File: config.mk
export PLATFORM = ihp-sg13g2
export DESIGN_NAME = pwm_sine_multi
export DESIGN_NICKNAME = d
export VERILOG_FILES = /design/src/rtl/pwm_sine_pkg.sv /design/src/rtl/pwm_sine_ch.sv /design/src/rtl/pwm_sine_multi.sv
export SDC_FILE = /design/constraint.sdc
export NUM_CORES = 1
export LEC_CHECK = 0
export BUFFER_PORTS_ARGS = -buffer_cell sg13g2_buf_4
export CAP_MARGIN = 20
export CORE_MARGIN = 22
export CORE_UTILIZATION = 50
export DETAILED_ROUTE_END_ITERATION = 8
export PLACE_DENSITY = 0.75
export SLEW_MARGIN = 0
export SYNTH_ARGS = -nofsm -noshare
export SYNTH_HDL_FRONTEND = slang
export SYNTH_SLANG_ARGS = --single-unit
File: constraint.sdc
create_clock -name clk -period 3.72 [get_ports clk]
set_input_delay 0.744 -clock clk [delete_from_list [all_inputs] [get_ports clk]]
set_output_delay 0.744 -clock clk [all_outputs]
set_load 0.01 [all_outputs]
File: src/rtl/pwm_sine_pkg.sv
// Shared helpers for the sine PWM generator: tone-to-hold-count mapping and the
// elaboration-time sine duty table, built with fixed-point integer arithmetic.
package pwm_sine_pkg;

  localparam int     SIN_FRAC    = 32'sd30;
  localparam longint SIN_ONE     = 64'sd1073741824;
  localparam longint SIN_MASK    = 64'sd1073741823;
  localparam longint HALF_PI_FIX = 64'sd1686629713;

  function automatic int tone_to_n(input int base_n, input int step_n, input int tone);
    return base_n + tone * step_n;
  endfunction

  // sin(2*pi*k/depth) scaled by 2**SIN_FRAC; quadrant folding keeps the series near zero
  function automatic longint sin_fix(input int k, input int depth);
    longint ph;
    longint f;
    longint x;
    longint term;
    longint sum;
    int     quad;
    ph   = (longint'(k % depth) <<< 32'sd32) / longint'(depth);
    quad = int'(ph >>> SIN_FRAC);
    f    = ph & SIN_MASK;
    if ((quad == 32'sd1) || (quad == 32'sd3)) begin
      f = SIN_ONE - f;
    end else begin
      f = f;
    end
    x    = (f * HALF_PI_FIX) >>> SIN_FRAC;
    term = x;
    sum  = x;
    for (int n = 32'sd1; n <= 32'sd7; n++) begin
      term = (term * x) >>> SIN_FRAC;
      term = (term * x) >>> SIN_FRAC;
      term = -term / longint'((32'sd2 * n) * (32'sd2 * n + 32'sd1));
      sum  = sum + term;
    end
    return (quad >= 32'sd2) ? -sum : sum;
  endfunction

  function automatic int lut_val(input int r, input int depth, input int k);
    longint amp;
    longint v;
    amp = (64'sd1 <<< (r - 32'sd1)) - 64'sd1;
    v   = (64'sd1 <<< (r - 32'sd1 + SIN_FRAC)) + amp * sin_fix(k, depth) + (SIN_ONE >>> 32'sd1);
    return int'(v >>> SIN_FRAC);
  endfunction

endpackage

File: src/rtl/pwm_sine_ch.sv
// One sine-PWM channel: hold counter, sample index, tone latch, duty register and
// the registered carrier comparator.
module pwm_sine_ch
  import pwm_sine_pkg::*;
#(
  parameter int R      = 6,
  parameter int DEPTH  = 36,
  parameter int NW     = 12,
  parameter int BASE_N = 1000,
  parameter int STEP_N = 200,
  parameter int IW     = $clog2(DEPTH)
) (
  input  logic          clk,
  input  logic          rst,
  input  logic          en,
  input  logic          wrap,
  input  logic [R-1:0]  carrier,
  input  logic [3:0]    tone,
  input  logic          mute,
  output logic          pwm,
  output logic          tick,
  output logic [IW-1:0] idx
);

  logic [R-1:0]  lut_tab [DEPTH];
  logic [NW-1:0] n_last_tab [16];
  logic [NW-1:0] hold;
  logic [3:0]    tone_l;
  logic [R-1:0]  duty;
  logic          sample_end;

  for (genvar k = 0; k < DEPTH; k++) begin : g_lut
    localparam int V = lut_val(R, DEPTH, k);
    assign lut_tab[k] = V[R-1:0];
  end

  // Last hold value per tone, so the boundary test is a plain equality
  for (genvar t = 0; t < 16; t++) begin : g_n
    localparam int NL = tone_to_n(BASE_N, STEP_N, t) - 32'sd1;
    assign n_last_tab[t] = NL[NW-1:0];
  end

  assign sample_end = (hold == n_last_tab[tone_l]);

  // Sequencer state moves only on an enabled carrier wrap
  always_ff @(posedge clk) begin
    if (rst) begin
      hold   <= '0;
      idx    <= '0;
      tone_l <= 4'd0;
      duty   <= '0;
    end else if (en && wrap) begin
      duty <= lut_tab[idx];
      if (sample_end) begin
        hold   <= '0;
        idx    <= (idx == IW'(DEPTH - 1)) ? '0 : idx + 1'b1;
        tone_l <= tone;
      end else begin
        hold <= hold + 1'b1;
      end
    end else begin
      hold <= hold;
    end
  end

  // Registered output stage
  always_ff @(posedge clk) begin
    if (rst) begin
      pwm  <= 1'b0;
      tick <= 1'b0;
    end else begin
      pwm  <= en & ~mute & (carrier < duty);
      tick <= en & wrap & sample_end;
    end
  end

endmodule

File: src/rtl/pwm_sine_multi.sv
// Multi-channel sine-modulated PWM: one shared carrier counter feeding NCH
// independent channel sequencers.
module pwm_sine_multi #(
  parameter int NCH    = 4,
  parameter int R      = 6,
  parameter int DEPTH  = 36,
  parameter int NW     = 12,
  parameter int BASE_N = 1000,
  parameter int STEP_N = 200,
  localparam int IW    = $clog2(DEPTH)
) (
  input  logic              clk,
  input  logic              rst,
  input  logic              en,
  input  logic [4*NCH-1:0]  tone,
  input  logic [NCH-1:0]    mute,
  output logic [NCH-1:0]    pwm_out,
  output logic [NCH-1:0]    sample_tick,
  output logic [IW*NCH-1:0] sample_idx
);

  logic [R-1:0] carrier;
  logic         wrap;

  assign wrap = en & (carrier == {R{1'b1}});

  // Shared carrier, frozen while disabled
  always_ff @(posedge clk) begin
    if (rst) begin
      carrier <= '0;
    end else if (en) begin
      carrier <= carrier + 1'b1;
    end else begin
      carrier <= carrier;
    end
  end

  for (genvar i = 0; i < NCH; i++) begin : g_ch
    pwm_sine_ch #(
      .R      (R),
      .DEPTH  (DEPTH),
      .NW     (NW),
      .BASE_N (BASE_N),
      .STEP_N (STEP_N),
      .IW     (IW)
    ) u_ch (
      .clk     (clk),
      .rst     (rst),
      .en      (en),
      .wrap    (wrap),
      .carrier (carrier),
      .tone    (tone[4*i +: 4]),
      .mute    (mute[i]),
      .pwm     (pwm_out[i]),
      .tick    (sample_tick[i]),
      .idx     (sample_idx[IW*i +: IW])
    );
  end

endmodule

==> metrics.csv <==
metric,value,unit
outcome,"complete, but fails checks",
violations,fanout limit,
drv_fanout,1,
avgSynthCellArea,13.90,µm²
startpoint_type,input pin,
die_y,223.2,µm
cts_hold_buf,0,
r2r_cells,8,
wl,28870,µm
hpwl,21600,µm
cts_setup_buffers,0,
post-route-period-util,58.85,%
cp-end-kind,flip-flop,
syn-cell-area,16060,µm²
cts_tree,built,
rows,47,
antenna_found_initial,0,
die-area,49820,µm²
antenna_left,0,
metal4WireLength,985,µm
slew_headroom,79.04,%
fin_crit,2189,ps
rr_startpoint,g_ch[2].u_ch.tone_l[3]$_SDFFE_PP0P_,
synthFlopType,dfrbpq_1,
wl_metal2,15560,µm
grt_use_total,7.819,%
ir_worst_vdd,4.313,mV
reg2reg_to,g_ch[2].u_ch.tone_l[3]$_SDFFE_PP0P_,
hold_path_class,reg2reg,
critPathKind,in2reg,
whs_path_depth,2,
tightest_slew,525.7,ps
insertion_delay,370,ps
dp_slack,1147,ps
synth_top_area_share,38.44,%
start_util,50.48,%
clockBufferDepth,3,
yosys-top-cells-area,"dfrbpq_1 38%, nor2_1 6.0%, o21ai_1 5.1%, a21oi_1 4.7%, xnor2_1 4.6%",
coreArea,31810,µm²
gp_congestion,0.5071,
ys_seq_elements,126,
cpPeakStageDelay,260,ps
die_w,223.2,µm
taps,0,
final_cell_mix,"132 x nor2_1, 126 x dfrbpq_1, 126 x tiehi",
max_clock_freq,456.8,MHz
finalSetupViolations,0,
vias,8032,
yosys_warnings,1,
power-per-cell-area,195.6,nW/µm²
firstDrtPassIters,7,
clkSlewWorstSetupHoldPaths,20,ps
cts_root_buffer,buf_8,
rsz0062_at_grt,false,
cts_resized,0,
htree_levels,5,
grt_pass1_wl,48170,µm
crit_chain,"buf_4, nand4_1, or2_1, nor2_2, nand4_1, or3_2, buf_1, nor4_1, mux2_1",
ios,55,
final_common_cell,nor2_1,
critPathMostFrequentCell,nand4_1,
antenna_cells,0,
drc,0,
cpMaxStageDelayCell,or3_2,
area_growth,16.93,%
setup_ws,1531,ps
grt_max_degree,17,
synth_area_leader_cell,dfrbpq_1,
worstPathArrival,2440,ps
fin_nets,1376,
hold_violations,0,
cp.required,3970,ps
min_to,g_ch[2].u_ch.duty[0]$_SDFFE_PP0P_,
numCtsBuffers,49,
rrSetupSlack,1620,ps
grt-ovfl-total,0,
cap_violations,0,
drtIter0Drc,474,
cellLeakagePower,910.0,nW
metal3_length,12320,µm
viasPerCell,5.936,
synth_cell_types,37,
holdCritStartpoint,g_ch[2].u_ch.duty[0]$_SDFFE_PP0P_,
routedWlPerCell,21.33,µm
crit_path_max_fanout,6,
clock-sinks,126,
drive_above_1_share,8.574,%
ys_seq_area_share,38.44,%
io_buffers,54,
fin_setup_tns,0,ps
skew,7.360,ps
grt_pass1_vias,7927,
synth_cells,1155,
finalMaxSlewViolations,0,
synth_stat cells (3+ instances only):
cell type,n
a21o_1,6
a21oi_1,83
a221oi_1,22
a22oi_1,30
and2_1,29
and3_1,9
and4_1,4
buf_1,84
buf_2,21
buf_4,18
buf_8,3
dfrbpq_1,126
inv_1,55
mux2_1,20
nand2_1,76
nand2b_1,31
nand3_1,47
nand3b_1,6
nand4_1,28
nor2_1,132
nor2_2,3
nor2b_1,35
nor3_1,72
nor3_2,4
nor4_1,8
nor4_2,3
o21ai_1,90
or2_1,11
or3_1,5
or4_1,4
xnor2_1,51
xor2_1,34
final cells by class:
type / count / area, µm²
tie: 126 / 914.5
multi-input combinational: 846 / 8401
clock inverter: 2 / 10.89
fill: 1733 / 13030
sequential: 126 / 6173
inverter: 55 / 299.4
timing repair buffer: 149 / 1473
clock buffer: 49 / 1504
state kept, by name (all words and copies together) (netlist names):
signal / flops
g_ch.u_ch.idx: 24
g_ch.u_ch.tick: 4
carrier: 6
g_ch.u_ch.pwm: 4
g_ch.u_ch.hold: 48
g_ch.u_ch.duty: 24
g_ch.u_ch.tone_l: 16
cell families (layout without fill, tap and decap cells):
group / count (synthesis) / in the layout / synth area share [%]
XOR/XNOR: 85 / 85 / 7.684
flip-flops: 126 / 126 / 38.44
multiplexers: 20 / 20 / 2.260
AO/OA/AOI/OAI: 231 / 231 / 14.27
buffers and inverters: 182 / 255 / 9.198
AND/OR/NAND/NOR: 510 / 510 / 28.10
other: 1 / 126 / 0.04520
worst max path at each step:
stage | startpoint | end | slack, ps | cells past startpoint
after floorplan | en | g_ch[3].u_ch.idx[4]$_SDFFE_PP0P_ | 1660 | 10
after global placement | en | g_ch[3].u_ch.idx[3]$_SDFFE_PP0P_ | 1210 | 9
after detailed placement | en | g_ch[3].u_ch.idx[3]$_SDFFE_PP0P_ | 1150 | 9
after CTS | en | g_ch[3].u_ch.idx[3]$_SDFFE_PP0P_ | 1540 | 9
after global routing | en | g_ch[3].u_ch.idx[3]$_SDFFE_PP0P_ | 1390 | 9
final | en | g_ch[3].u_ch.idx[3]$_SDFFE_PP0P_ | 1530 | 9
through the flow:
step                util (%)  cells  total power [W]  hold slack, ps  instance area [µm²]
floorplan                  -   1280         0.001890           273.3                16960
global placement       54.26   1302         0.001909           287.6                17260
detailed placement     54.26   1302         0.001909           293.4                17260
CTS                    59.03   1353         0.003701           299.9                18780
global route           59.03   1353         0.003782           314.0                18780
finish                 59.03   1353         0.003673           300.4                18780
per-layer routing:
| layer | up-vias | share of wire (%) | track usage [%] |
|---|---|---|---|
| Metal5 | - | 0 | 0 |
| Metal4 | 0 | 3.4 | 0.03507 |
| Metal3 | 170 | 43 | 11.67 |
| Metal2 | 3584 | 54 | 20.60 |
| Metal1 | 4278 | - | - |
report_power, final:
part           switching (W)  internal [W]   total, W
Combinational      0.0000351     0.0000193  0.0000545
Sequential        0.00000292       0.00184    0.00184
Clock               0.000502       0.00127    0.00178
Total               0.000540       0.00313    0.00367
worst max-delay path: cells and delay by family:
kind	cells	cell delay, ps
buf+inv	2	240
simple gates	6	1260
mux	1	190
No activity file was read; power rests on OpenSTA's default activity.
